[src/rtl/calc_pkg.sv]
// calc_pkg -- shared types and helpers for the calculator display path.
//   num_t        : display number (sign, error, exponent, BCD significand)
//   bcd_t        : one BCD digit
//   NumDigits    : digits on the display (index 0 is the rightmost)
//   bcd2segments : BCD -> 7-segment pattern, {a,b,c,d,e,f,g} in bits 6..0
//   digit_blank  : leading-zero suppression predicate for one digit
package calc_pkg;

  localparam int unsigned NumDigits = 8;
  localparam int unsigned ExpW      = $clog2(NumDigits);

  typedef logic [3:0] bcd_t;

  typedef struct packed {
    logic                       sign;
    logic                       error;
    logic [ExpW-1:0]            exponent;     // digit index carrying the decimal point
    bcd_t [NumDigits-1:0]       significand;
  } num_t;

  // Active-high segments, a in bit 6 down to g in bit 0. Codes 10..15 are
  // not valid BCD; they fall back to the "9" glyph.
  function automatic logic [6:0] bcd2segments(input bcd_t d);
    logic [6:0] seg;
    unique case (d)
      4'd0:    seg = 7'b1111110;
      4'd1:    seg = 7'b0110000;
      4'd2:    seg = 7'b1101101;
      4'd3:    seg = 7'b1111001;
      4'd4:    seg = 7'b0110011;
      4'd5:    seg = 7'b1011011;
      4'd6:    seg = 7'b1011111;
      4'd7:    seg = 7'b1110000;
      4'd8:    seg = 7'b1111111;
      default: seg = 7'b1111011;
    endcase
    return seg;
  endfunction

  // A digit is blank when it sits left of the decimal point and it and every
  // digit to its left are zero. Digit 0 always shows, so zero reads as "0".
  function automatic logic digit_blank(input bcd_t [NumDigits-1:0] sig,
                                       input logic [ExpW-1:0]      expo,
                                       input logic [ExpW-1:0]      idx);
    logic upper_zero;
    upper_zero = 1'b1;
    for (int i = 0; i < NumDigits; i++) begin
      if (i >= int'(idx) && sig[i] != 4'd0) upper_zero = 1'b0;
    end
    return (idx != '0) && (idx > expo) && upper_zero;
  endfunction

endpackage

[src/rtl/calc_display_scan_if.sv]
// calc_display_scan_if -- control and display bundle of calc_display_scan.
//   enable_i   : scan enable (low blanks and freezes the scan)
//   load_i     : one-cycle strobe capturing num_i into the shadow
//   num_i      : number to display
//   anode_o    : one-hot digit select, bit 0 rightmost
//   segments_o : segment pattern of the active digit
//   dp_o       : decimal point of the active digit
//   neg_o/err_o: sign / error indicators of the shadow
// master = driver of the display (host), slave = calc_display_scan.
interface calc_display_scan_if;
  import calc_pkg::*;

  logic                 enable_i;
  logic                 load_i;
  num_t                 num_i;
  logic [NumDigits-1:0] anode_o;
  logic [6:0]           segments_o;
  logic                 dp_o;
  logic                 neg_o;
  logic                 err_o;

  modport master (
    output enable_i, load_i, num_i,
    input  anode_o, segments_o, dp_o, neg_o, err_o
  );

  modport slave (
    input  enable_i, load_i, num_i,
    output anode_o, segments_o, dp_o, neg_o, err_o
  );
endinterface

[src/rtl/calc_tick_gen.sv]
// calc_tick_gen -- refresh divider for the digit scan.
//   clk_i  : clock
//   rst_ni : synchronous active-low reset
//   en_i   : count enable; counter holds while low
//   tick_o : one-cycle pulse on the edge where the counter wraps to 0
module calc_tick_gen #(
  parameter int unsigned RefreshCycles = 1000
) (
  input  logic clk_i,
  input  logic rst_ni,
  input  logic en_i,
  output logic tick_o
);
  localparam int unsigned     CntW   = $clog2(RefreshCycles);
  localparam logic [CntW-1:0] CntMax = CntW'(RefreshCycles - 1);

  logic [CntW-1:0] cnt_q, cnt_d;

  always_comb begin
    tick_o = en_i && (cnt_q == CntMax);
    cnt_d  = cnt_q;
    if (en_i) cnt_d = tick_o ? '0 : cnt_q + 1'b1;
  end

  always_ff @(posedge clk_i) begin
    if (!rst_ni) cnt_q <= '0;
    else         cnt_q <= cnt_d;
  end
endmodule

[src/rtl/calc_display_scan.sv]
// calc_display_scan -- multiplexed 7-segment scanner for a calculator number.
//   clk_i  : clock, all state on the rising edge
//   rst_ni : synchronous active-low reset
//   bus    : calc_display_scan_if.slave (enable/load/num in, display out)
// The number is captured into a shadow on load_i; one digit is driven at a
// time for RefreshCycles clocks. All outputs are registered from the
// pre-edge index/shadow, so they trail the index by one cycle.
module calc_display_scan
  import calc_pkg::*;
#(
  parameter int unsigned RefreshCycles = 1000
) (
  input  logic                  clk_i,
  input  logic                  rst_ni,
  calc_display_scan_if.slave    bus
);
  localparam logic [ExpW-1:0] IdxMax = ExpW'(NumDigits - 1);

  logic                 tick;
  logic [ExpW-1:0]      idx_q, idx_d;
  num_t                 shadow_q, shadow_d;
  logic [NumDigits-1:0] anode_q, anode_d;
  logic [6:0]           seg_q, seg_d;
  logic                 dp_q, dp_d;
  logic                 neg_q, err_q;
  logic                 blank;

  calc_tick_gen #(.RefreshCycles(RefreshCycles)) u_tick (
    .clk_i  (clk_i),
    .rst_ni (rst_ni),
    .en_i   (bus.enable_i),
    .tick_o (tick)
  );

  always_comb begin
    idx_d = idx_q;
    if (tick) idx_d = (idx_q == IdxMax) ? '0 : idx_q + 1'b1;
    shadow_d = bus.load_i ? bus.num_i : shadow_q;
  end

  // Error overrides leading-zero suppression and blanks every digit.
  always_comb begin
    blank   = shadow_q.error ||
              digit_blank(shadow_q.significand, shadow_q.exponent, idx_q);
    anode_d = '0;
    seg_d   = '0;
    dp_d    = 1'b0;
    if (bus.enable_i) begin
      anode_d[idx_q] = 1'b1;
      if (!blank) seg_d = bcd2segments(shadow_q.significand[idx_q]);
      dp_d = !shadow_q.error && (idx_q == shadow_q.exponent) &&
             (shadow_q.exponent != '0);
    end
  end

  always_ff @(posedge clk_i) begin
    if (!rst_ni) begin
      idx_q    <= '0;
      shadow_q <= '0;
      anode_q  <= '0;
      seg_q    <= '0;
      dp_q     <= 1'b0;
      neg_q    <= 1'b0;
      err_q    <= 1'b0;
    end else begin
      idx_q    <= idx_d;
      shadow_q <= shadow_d;
      anode_q  <= anode_d;
      seg_q    <= seg_d;
      dp_q     <= dp_d;
      neg_q    <= shadow_q.sign;
      err_q    <= shadow_q.error;
    end
  end

  assign bus.anode_o    = anode_q;
  assign bus.segments_o = seg_q;
  assign bus.dp_o       = dp_q;
  assign bus.neg_o      = neg_q;
  assign bus.err_o      = err_q;
endmodule

[src/flat_wrapper.sv]
// flat-port wrapper written by rule: the top's interface ports become plain ports
module calc_display_scan_flat import calc_pkg::*;
#(
  parameter int unsigned RefreshCycles = 1000
)
  (clk_i, rst_ni, bus_enable_i, bus_load_i, bus_num_i, bus_anode_o, bus_segments_o, bus_dp_o, bus_neg_o, bus_err_o);
  calc_display_scan_if bus_i ();
  input  logic clk_i;
  input  logic rst_ni;
  input wire logic [$bits(bus_i.enable_i)-1:0] bus_enable_i;
  input wire logic [$bits(bus_i.load_i)-1:0] bus_load_i;
  input wire logic [$bits(bus_i.num_i)-1:0] bus_num_i;
  output wire logic [$bits(bus_i.anode_o)-1:0] bus_anode_o;
  output wire logic [$bits(bus_i.segments_o)-1:0] bus_segments_o;
  output wire logic [$bits(bus_i.dp_o)-1:0] bus_dp_o;
  output wire logic [$bits(bus_i.neg_o)-1:0] bus_neg_o;
  output wire logic [$bits(bus_i.err_o)-1:0] bus_err_o;
  assign bus_i.enable_i = bus_enable_i;
  assign bus_i.load_i = bus_load_i;
  assign bus_i.num_i = bus_num_i;
  assign bus_anode_o = bus_i.anode_o;
  assign bus_segments_o = bus_i.segments_o;
  assign bus_dp_o = bus_i.dp_o;
  assign bus_neg_o = bus_i.neg_o;
  assign bus_err_o = bus_i.err_o;
  calc_display_scan #(.RefreshCycles(RefreshCycles)) u_core (.clk_i(clk_i), .rst_ni(rst_ni), .bus(bus_i));
endmodule
[config.mk]
export PLATFORM = ihp-sg13g2
export DESIGN_NAME = calc_display_scan_flat
export DESIGN_NICKNAME = d
export VERILOG_FILES = /design/src/rtl/calc_pkg.sv /design/src/rtl/calc_display_scan_if.sv /design/src/rtl/calc_tick_gen.sv /design/src/rtl/calc_display_scan.sv /design/src/flat_wrapper.sv
export SDC_FILE = /design/constraint.sdc
export NUM_CORES = 1
export LEC_CHECK = 0
export BUFFER_PORTS_ARGS = -buffer_cell sg13g2_buf_1
export CORE_MARGIN = 20
export CORE_UTILIZATION = 52
export CTS_BUF_LIST = sg13g2_buf_4
export CTS_CLUSTER_SIZE = 7
export DETAILED_ROUTE_END_ITERATION = 12
export PLACE_DENSITY_LB_ADDON = 0.2
export SETUP_SLACK_MARGIN = 0.2
export SLEW_MARGIN = 10
export SYNTH_ARGS = -nofsm -noshare
export SYNTH_HDL_FRONTEND = slang
export SYNTH_SLANG_ARGS = --single-unit
export TNS_END_PERCENT = 50
[constraint.sdc]
create_clock -name clk_i -period 1.4 [get_ports clk_i]
set_clock_uncertainty 0.2 [all_clocks]
set_input_delay 0.28 -clock clk_i [delete_from_list [all_inputs] [get_ports clk_i]]
set_output_delay 0.28 -clock clk_i [all_outputs]
set_load 0.005 [all_outputs]
# Yosys cells after proc, flatten, opt, wreduce, memory -nomap -nowiden
# Memories as Yosys holds them, arrays and structs flattened. A register that Yosys moved wholly into a read port is not among the register bits.
# Cells that the tools add are included.
dict set report op_classes {
  addsub 2
  muxes 14
  eq_ne 3
  bitwise 2
  magnitude_cmp 10
  n_reduce_logical 27
}
# cell n
set op_table {}
lappend op_table {{nonzero test 4 bit} 8}
lappend op_table {{logical AND 1 bit} 13}
lappend op_table {{binary-select mux 4 bit (select 3 bit)} 1}
lappend op_table {{adder 10 x 1 -> 10 bit, second input constant} 1}
lappend op_table {{equality test 10 bit, second input constant} 1}
lappend op_table {{2-to-1 mux 10 bit} 1}
lappend op_table {{>= comparator 3 bit, first input constant} 3}
lappend op_table {{2-to-1 mux 1 bit} 9}
lappend op_table {{>= comparator 1 x 3 -> 1 bit, first input constant} 2}
lappend op_table {{>= comparator 2 x 3 -> 1 bit, first input constant} 2}
lappend op_table {{nonzero test 3 bit} 2}
lappend op_table {{less-than comparator 3 x 4 -> 1 bit, second input constant} 1}
lappend op_table {{2-to-1 mux 4 bit} 1}
lappend op_table {{adder 3 x 1 -> 3 bit, second input constant} 1}
lappend op_table {{demux 1 bit (select 3 bit)} 1}
lappend op_table {{equality test 3 bit} 1}
lappend op_table {{equality test 3 bit, second input constant} 1}
lappend op_table {{>= comparator 3 x 1 -> 1 bit, second input constant} 1}
lappend op_table {{greater-than comparator 3 bit} 1}
lappend op_table {{2-to-1 mux 3 bit} 1}
lappend op_table {{OR reduction 3 bit} 1}
lappend op_table {{NOT 1 bit} 2}
lappend op_table {{AND reduction 2 bit} 1}
lappend op_table {{zero test 1 bit} 1}
lappend op_table {{logical OR 1 bit} 1}
dict set report totals {
  n_memories 1
  romBits 112
  ff_bits 61
  elab_cells 76
}
# memory words width rd rd_ports_with_merged_regs write_ports line
set memory_table {}
lappend memory_table {{(no name shown)} 16 7 1 1 0 calc_pkg.sv:25} ;# unique case (d)

# Depth between registers and ports, before layout
# Gate-level depths: netlist (run 1).
dict set report depth {
  depth_word 13
  depth_mapped 8
  mapped_depth_nobuf 5
}

# Modules after synthesis
# A second synthesis (run 1) with hierarchy kept.
dict set report unflattened {
  cells_unflattened 326
  hier_area_um2 6370.2
}
# module area_each_um2 cells_per_inst instances
set by_module_without_submodules {}
lappend by_module_without_submodules {calc_display_scan 5385.0 269 1}
lappend by_module_without_submodules {calc_tick_gen 985.2 57 1}

# Worst setup path after synthesis (run 1)
# Ideal clock, no wire load.
dict set report synth_path {
  path_kind {flip-flop to flip-flop}
  from {register u_core.idx_q[1]}
  to {register u_core.seg_q[3], in the netlist u_core.bus.segments_o[3]}
  t_required_ns 1.074
  stages_incl_launch_ff 8
  n_path_buf 2
  slack_ns 0.092
  arrival_time_ns 0.983
  synth_period_minus_slack_ns 1.308
  cell_sequence {dfrbpq_1 -> buf_8 -> mux4_1 -> mux2_1 -> buf_2 -> xnor2_1 -> nor3_1 -> nor4_1}
}
dict set report synth_via {
  elab_chain_cells 13
  word_cells_on_any_way 30
  cone_classes {8 x order compare; 10 x mux; 12 x reduce/logical}
}
# element line
set synth_lines {}
lappend synth_lines {{start: declaration} calc_display_scan.sv:20} ;# logic [ExpW-1:0] idx_q, idx_d;
lappend synth_lines {{start signal: assignment} calc_display_scan.sv:66} ;# idx_q <= idx_d;
lappend synth_lines {{>= comparator 1 x 3 -> 1 bit} calc_pkg.sv:48} ;# if (i >= int'(idx) && sig[i] != 4'd0) upper_zero = 1'b0;
lappend synth_lines {{logical AND 1 bit} calc_pkg.sv:48}
lappend synth_lines {{2-to-1 mux 1 bit (8 in series)} calc_pkg.sv:48}
lappend synth_lines {{logical AND 1 bit} calc_pkg.sv:50} ;# return (idx != '0) && (idx > expo) && upper_zero;
lappend synth_lines {{logical OR 1 bit} calc_display_scan.sv:43} ;# blank = shadow_q.error ||
lappend synth_lines {{OR reduction 3 bit (no line)} -}
lappend synth_lines {{end: declaration} calc_display_scan.sv:23} ;# logic [6:0] seg_q, seg_d;
# Several ways; a longest one is shown, not always the timed one. The select of a mux whose other input is x is not followed.
# A chain may end at the register's enable or synchronous reset.

# Worst setup path after layout (run 1)
dict set report layout_path {
  from {register u_core.idx_q[1]}
  to {register u_core.seg_q[5], in the netlist u_core.bus.segments_o[5]}
}
# The elaborated chain is that of the path after synthesis.

==> impl_metrics.ini, run 1 <==
[cts]
clockBufferDepth = 2
cts_tree = built
insertion_delay_ns = 0.28
cts_buffers = 17
clkSinkCount = 68
ctsHtreeMaxLevel = 4
cts_root_buffer = buf_4
clk_pin_slew_ns = 0.05

[synthesis]
syn_area_um2 = 6080
synth_cell_types = 32
synthTopCellsByArea = dfrbpq_1 (55%), a21oi_1 (6.0%), nand2b_1 (6.0%)
yosysWarnings = 1
synth_top_area_frac = 0.548
avgSynthCellArea_um2 = 18.2
syn_inst = 335
synth_ff_type = dfrbpq_1
ys_ff_latch = 68
synth_top_cell_by_area = dfrbpq_1
synth-seq-area-share = 0.548

[route]
drt_first_iter_violations = 203
wl_metal4_um = 446
drt_wl_total_um = 11900
via_per_inst = 5.35
drc = 0
metal2_length_um = 6420
routed-wl-metal3_um = 4990
routedWlPerCell_um = 21.6
via_count = 2944
ant_nets = 0
dr.pass1.iters = 5

[global_routing]
grt_pass1_wl_um = 18600
grt_overflow = 0
grt_max_degree = 17
grt_pass1_vias = 2941
track_usage = 0.0759
antenna_found_initial = 0

[placement]
gp_congestion = 0.503
dpl.cell_count = 478
dpl-instance-area_um2 = 7140
hpwl_um = 8800
io_buffers = 58
pre_cts_slack_ns = 0.0230

[critical_path]
crit_required_ns = 1.36
critPathCaptureType = flip-flop
setup.worst_path.start_class = flip-flop
arrival_ns = 1.32
cp_max_fo = 8
path_class = reg2reg

[cells_and_area]
final_layout_size_suffix_gt1_frac = 0.105
antenna_cells = 0
areaGrowthSynthToFinish_pct = 35.0
nets = 581
final_util = 0.745
finalNonFillerCells = 550
final_cell_mix = buf_1 (87), tiehi (68), dfrbpq_1 (61)
final_area_um2 = 8210
layout_commonest_cell = buf_1

[sta]
max_freq_ghz = 0.732
slew_headroom = 0.909
drv_slew = 0
tightest_slew_ns = 0.229
drv_fanout = 1
finalCriticalPeriod_ns = 1.37
fin_hold_ws_ns = 0.0875
setup_tns_ns = 0
setup_ws_ns = 0.0346
hold_viol = 0
finalSetupViolations = 0
period_share = 0.975
rsz0062_at_grt = yes

[power_and_ir_drop]
p_leak_nw = 223
finalPower_mw = 3.99
max-vdd-ir-drop_v = 0.00430
power_density_nw_per_um2 = 486

[floorplan]
die_w_um = 148
tap_cells = 0
start_util = 0.552
rows = 27
coreArea_um2 = 11000
io_pins = 59
dieArea_um2 = 22000
die_h_um = 148

[run]
drv_cap = 0

[run_status]
status = finished with violations
violations = fanout limit

[worst_hold_path]
hp-class = reg2reg
==> critical path, cell delays in order (launching register included) <==
cell and delay, ns:
dfrbpq_1 0.19, buf_8 0.10, mux4_1 0.23, mux2_2 0.18
buf_2 0.10, xor2_1 0.09, and3_1 0.09, nor3_2 0.06
==> cells by family after synthesis <==
kind of cell | Yosys count | share of synthesized area
AND/OR/NAND/NOR | 160 | 0.231
buffers and inverters | 28 | 0.0418
flip-flops | 68 | 0.548
multiplexers | 12 | 0.0620
other | 1 | 0.00119
AO/OA/AOI/OAI | 51 | 0.0802
XOR/XNOR | 15 | 0.0358
==> report_power, final <==
group,switching (mW),internal [mW]
Clock,0.459,0.467
Combinational,0.142,0.175
Sequential,0.0394,2.71
Total,0.640,3.35
==> layout make-up <==
| class | count | area [um^2] |
|---|---|---|
| inverters | 5 | 29.0 |
| tie cells | 68 | 494 |
| flip-flops and latches | 68 | 3340 |
| repair buffers | 142 | 1480 |
| fillers | 492 | 2810 |
| multi-input cells | 238 | 2550 |
| clock buffers | 17 | 247 |
| clock inverters | 12 | 65.3 |
==> timing repair <==
| item | 4_1_cts | 5_1_grt |
|---|---|---|
| setup buffers | 4 | 2 |
| endpoints found under the hold margin | 37 | 0 |
| pin swaps | 5 | 8 |
| endpoints found under the setup margin | 17 | 16 |
| gates resized for setup | 14 | 16 |
| hold buffers | 37 | 0 |
==> cells in the mapped netlist (all sizes together), types with 2 or more instances <==
| cell type | instances |
|---|---|
| mux4 | 8 |
| nand2 | 46 |
| and3 | 3 |
| nand2b | 40 |
| and2 | 5 |
| nand4 | 5 |
| o21ai | 4 |
| a221oi | 2 |
| nor4 | 6 |
| nor3 | 13 |
| xnor2 | 6 |
| xor2 | 9 |
| dfrbpq | 68 |
| nor2b | 4 |
| a21o | 3 |
| nor2 | 20 |
| mux2 | 4 |
| a22oi | 2 |
| nand3 | 10 |
| or4 | 4 |
| inv | 5 |
| a21oi | 40 |
| buf | 23 |
==> registers in the layout (all words and copies together), names as in the netlist <==
signal	flops
u_core.shadow_q	37
u_core.u_tick.cnt_q	10
u_core.bus.anode_o	8
u_core.bus.segments_o	7
u_core.idx_q	3
u_core.bus.dp_o	1
u_core.bus.err_o	1
u_core.bus.neg_o	1
==> per-layer routing <==
metal,track usage,part of all wire,up-vias
Metal1,-,-,1565
Metal2,0.199,0.54,1295
Metal3,0.114,0.42,81
Metal4,0.000849,0.038,3
Metal5,0,0.00076,-
==> final timing paths <==
kind / startpoint / endpoint / slack (ns) / cells past startpoint
setup reg to reg: u_core.idx_q[1] / u_core.bus.segments_o[5] / 0.03 / 7
hold / removal: u_core.shadow_q[36] / u_core.bus.neg_o / 0.09 / 1
setup / recovery: u_core.idx_q[1] / u_core.bus.segments_o[5] / 0.03 / 7
hold reg to reg: u_core.shadow_q[36] / u_core.bus.neg_o / 0.09 / 1
Power figures use the tool's default switching activity.
==> run 2, diff against run 1 <==
CELL_PAD_IN_SITES_DETAIL_PLACEMENT = 1   (was default)
CELL_PAD_IN_SITES_GLOBAL_PLACEMENT = 1   (was default)
CORE_UTILIZATION = 42   (was 52)
==> impl_metrics.ini, run 2 (synthesis gave the netlist of run 1 again) <==
[sta]
drv_slew = 0
setup_ws_ns = 0.0374
finalSetupViolations = 0
slew_headroom = 0.910
rsz0062_at_grt = yes
max_freq_ghz = 0.734
finalCriticalPeriod_ns = 1.36
drv_fanout = 1
period_share = 0.973
tightest_slew_ns = 0.226
hold_viol = 0

[critical_path]
cp_cell_sequence = buf_8, mux4_1, mux2_2, or2_1, a21o_1, nor3_2
cp_max_fo = 8
crit_required_ns = 1.36
critPathCaptureType = flip-flop
path_class = reg2reg
path_delay_family = multiplexers
cp_num_buf_inv = 1
arrival_ns = 1.32
setup.worst_path.start_class = flip-flop
cp_slowest_stage_delay_ns = 0.23
critPathSlowestCell = mux4_1

[floorplan]
tap_cells = 0
coreArea_um2 = 14100
dieArea_um2 = 25700
start_util = 0.433
die_h_um = 160
io_pins = 59
die_w_um = 160
rows = 31

[cells_and_area]
nFillCells = 938
antenna_cells = 0
finalNonFillerCells = 565
regMostFlops = u_core.shadow_q
areaGrowthSynthToFinish_pct = 37.3
final_layout_size_suffix_gt1_frac = 0.104
final_cell_mix = buf_1 (103), tiehi (68), dfrbpq_1 (62)
largest_reg_flops = 37
layout_commonest_cell = buf_1
nets = 596

[cts]
clkSinkCount = 68
cts_buffers = 17
insertion_delay_ns = 0.28
ctsHtreeMaxLevel = 4
clockBufferDepth = 2
cts_root_buffer = buf_4
cts_tree = built
clk_pin_slew_ns = 0.04

[route]
drt_wl_total_um = 13700
ant_nets = 0
drt_first_iter_violations = 103
via_count = 2985
routedWlPerCell_um = 24.2
via_per_inst = 5.28
metal2_length_um = 7810
drc = 0
routed-wl-metal3_um = 5570
wl_metal4_um = 281
dr.pass1.iters = 4

[global_routing]
track_usage = 0.0745
grt_pass1_wl_um = 21900
antenna_found_initial = 0
grt_pass1_vias = 3251
grt_overflow = 0
grt_max_degree = 17

[run_status]
violations = fanout limit
status = finished with violations

[placement]
io_buffers = 58
hpwl_um = 9960
pre_cts_slack_ns = -0.0392
dpl.cell_count = 483
gp_congestion = 0.495

[power_and_ir_drop]
p_leak_nw = 345
power_density_nw_per_um2 = 484
max-vdd-ir-drop_v = 0.0114

[run]
drv_cap = 0

[worst_hold_path]
hp-class = in2reg
run 2: final timing paths:
kind,startpoint,endpoint,slack [ns],depth (start not counted)
max,u_core.idx_q[1],u_core.bus.segments_o[2],0.04,6
min,bus_load_i,u_core.shadow_q[2],0.07,3
max reg2reg,u_core.idx_q[1],u_core.bus.segments_o[2],0.04,6
min reg2reg,u_core.shadow_q[36],u_core.bus.neg_o,0.08,1
run 2: layout make-up:
class	instances	area [um^2]	share of cell area
tie	68	494	0.0591
inverter	5	27.2	0.00326
timing repair buffer	157	1600	0.192
sequential	68	3340	0.400
multi-input combinational	238	2570	0.308
clock buffer	17	247	0.0296
clock inverter	12	65.3	0.00782
run 2: timing repair:
item / in CTS / in global routing
setup buffers: 7 / 9
endpoints found under the hold margin: 37 / 0
endpoints found under the setup margin: 16 / 21
resized for setup: 10 / 18
hold buffers: 37 / 0
pin swaps: 5 / 8
run 2: worst reg2reg max path, delay by kind of cell, from the launching register on:
family          cells  stage delay, ns
flops               1            0.20
mux                 2            0.42
buf+inv             1            0.10
simple gates        2            0.20
compound gates      1            0.12
run 2: power by group:
part           switching, mW  total [mW]  internal [mW]
clock network          0.489       0.957          0.467
logic                  0.155       0.336          0.181
registers             0.0384        2.75           2.71
total                  0.682        4.04           3.36
run 2: stage by stage:
step           setup TNS [ns]  instance area, um^2  total power, mW  hold WS [ns]   util
2_1_floorplan               0                 6600             2.92        0.0548      -
3_3_place_gp                0                 7200             3.02        0.0743  0.512
3_5_place_dp          -0.0427                 7200             3.03        0.0742  0.512
4_1_cts                     0                 8200             4.05        0.0574  0.583
5_1_grt                -0.149                 8350             4.19        0.0469  0.594
6_report                    0                 8350             4.04        0.0651  0.594
run 2: layer usage:
| metal | up-vias | track usage | part of all wire |
|---|---|---|---|
| Metal5 | - | 0 | 0 |
| Metal4 | 0 | 0.00124 | 0.021 |
| Metal3 | 30 | 0.107 | 0.41 |
| Metal2 | 1367 | 0.202 | 0.57 |
| Metal1 | 1588 | - | - |
==> run 3, diff against run 2 <==
CORE_UTILIZATION = 50   (was 42)
HOLD_SLACK_MARGIN = 0.08   (was default)
clock period = 1.6 ns   (was 1.4 ns; I/O delays follow)
==> impl_metrics.ini, run 3 (synthesis gave the netlist of run 1 again) <==
[critical_path]
arrival_ns = 1.37
cp_slowest_stage_delay_ns = 0.23
cp_cell_sequence = buf_8, mux4_1, mux2_2, or2_1, a21o_1, nor3_1
critPathCaptureType = flip-flop
cp_max_fo = 8
setup.worst_path.start_class = flip-flop
critPathSlowestCell = mux4_1
reg2reg_depth = 6
worstReg2RegStart = u_core.idx_q[1]
crit_required_ns = 1.55
worst-r2r-setup-slack_ns = 0.18
r2r_end = u_core.bus.segments_o[2]
path_class = reg2reg

[cts]
clk_pin_slew_ns = 0.05
cts_buffers = 17
ctsHtreeMaxLevel = 4
cts_tree = built
insertion_delay_ns = 0.30
clockBufferDepth = 2
cts_root_buffer = buf_4
clkSinkCount = 68

[global_routing]
grt_pass1_vias = 3202
grt_pass1_wl_um = 21700
grt_max_degree = 17
track_usage = 0.0879
antenna_found_initial = 0
grt_overflow = 0

[floorplan]
start_util = 0.523
die_w_um = 150
coreArea_um2 = 11600
rows = 28
tap_cells = 0
io_pins = 59
die_h_um = 150
dieArea_um2 = 22600

[cells_and_area]
final_cell_mix = buf_1 (94), tiehi (68), dfrbpq_1 (61)
nets = 580
areaGrowthSynthToFinish_pct = 33.6
largest_reg_flops = 37
antenna_cells = 0
nFillCells = 750
seq_area_um2 = 3340
multiInputGateArea_um2 = 2540
final_layout_size_suffix_gt1_frac = 0.0820
regMostFlops = u_core.shadow_q
layout_commonest_cell = buf_1

[sta]
drv_slew = 0
setup_tns_ns = 0
fin_hold_ws_ns = 0.0949
slew_headroom = 0.905
finalCriticalPeriod_ns = 1.42
drv_fanout = 1
tightest_slew_ns = 0.239
finalSetupViolations = 0
rsz0062_at_grt = yes
hold_viol = 0
period_share = 0.884
max_freq_ghz = 0.707

[worst_hold_path]
hp-class = reg2reg
hp-start = u_core.shadow_q[36]
min_to = u_core.bus.neg_o
min_path_cells = 1

[run_status]
status = finished with violations
violations = fanout limit

[placement]
io_buffers = 58
hpwl_um = 9600
gp_congestion = 0.501

[route]
wl_metal4_um = 576
drc = 0
drt_first_iter_violations = 183
drt_wl_total_um = 15400
metal2_length_um = 8850
via_per_inst = 5.69
ant_nets = 0
dr.pass1.iters = 4
routedWlPerCell_um = 28.0
highest_layer = Metal5
via_count = 3124
routed-wl-metal3_um = 5910

[power_and_ir_drop]
finalPower_mw = 3.56
max-vdd-ir-drop_v = 0.00509
power_density_nw_per_um2 = 438
p_leak_nw = 202

[run]
drv_cap = 0
==> run 3: cell type report <==
type | instances | area share
Clock buffer | 17 | 0.0304
Clock inverter | 12 | 0.00804
Inverter | 5 | 0.00335
Multi-Input combinational cell | 238 | 0.313
Sequential cell | 68 | 0.411
Tie cell | 68 | 0.0607
Timing Repair Buffer | 141 | 0.174
==> run 3: metal layers <==
metal / vias up / global-route usage
Metal1: 1558 / -
Metal2: 1492 / 0.247
Metal3: 71 / 0.119
Metal4: 3 / 0.00104
Metal5: - / 0
==> run 3: worst max-delay path by stage <==
stage,from,to,depth (start not counted),slack [ns]
finish,u_core.idx_q[1],u_core.bus.segments_o[2],6,0.18
global route,u_core.idx_q[1],u_core.bus.segments_o[2],6,0.12
CTS,u_core.idx_q[1],u_core.bus.segments_o[3],6,0.19
detailed placement,bus_enable_i,u_core.u_tick.cnt_q[8],6,0.11
global placement,bus_enable_i,u_core.u_tick.cnt_q[8],6,0.16
floorplan,u_core.idx_q[1],u_core.bus.segments_o[3],7,0.29
==> run 3: critical path: cells and delay by family (launching register included) <==
kind,cells,cell delay (ns)
AND/OR/NAND/NOR,2,0.22
multiplexers,2,0.43
buffers and inverters,1,0.10
AO/OA/AOI/OAI,1,0.11
flip-flops,1,0.21
==> run 3: timing repair <==
item / in CTS / in global routing
hold buffers: 37 / 0
gates resized for setup: 6 / 15
setup buffers: 2 / 10
hold endpoints to repair: 37 / 0
pin swaps: 1 / 9
endpoints found under the setup margin: 9 / 17
==> run 3: power by group <==
part           total (mW)  switching (mW)  internal (mW)
Clock               0.860           0.451          0.409
Combinational       0.290           0.139          0.150
Sequential           2.41          0.0391           2.37
Total                3.56           0.629           2.93
==> run 3: per-stage QoR <==
stage	cells	cell area, um^2	utilization	setup slack (ns)
2_1_floorplan	402	6570	-	0.292
3_3_place_gp	471	7060	0.607	0.158
3_5_place_dp	471	7060	0.607	0.108
4_1_cts	539	8000	0.687	0.189
5_1_grt	549	8130	0.699	0.115
6_report	549	8130	0.699	0.185
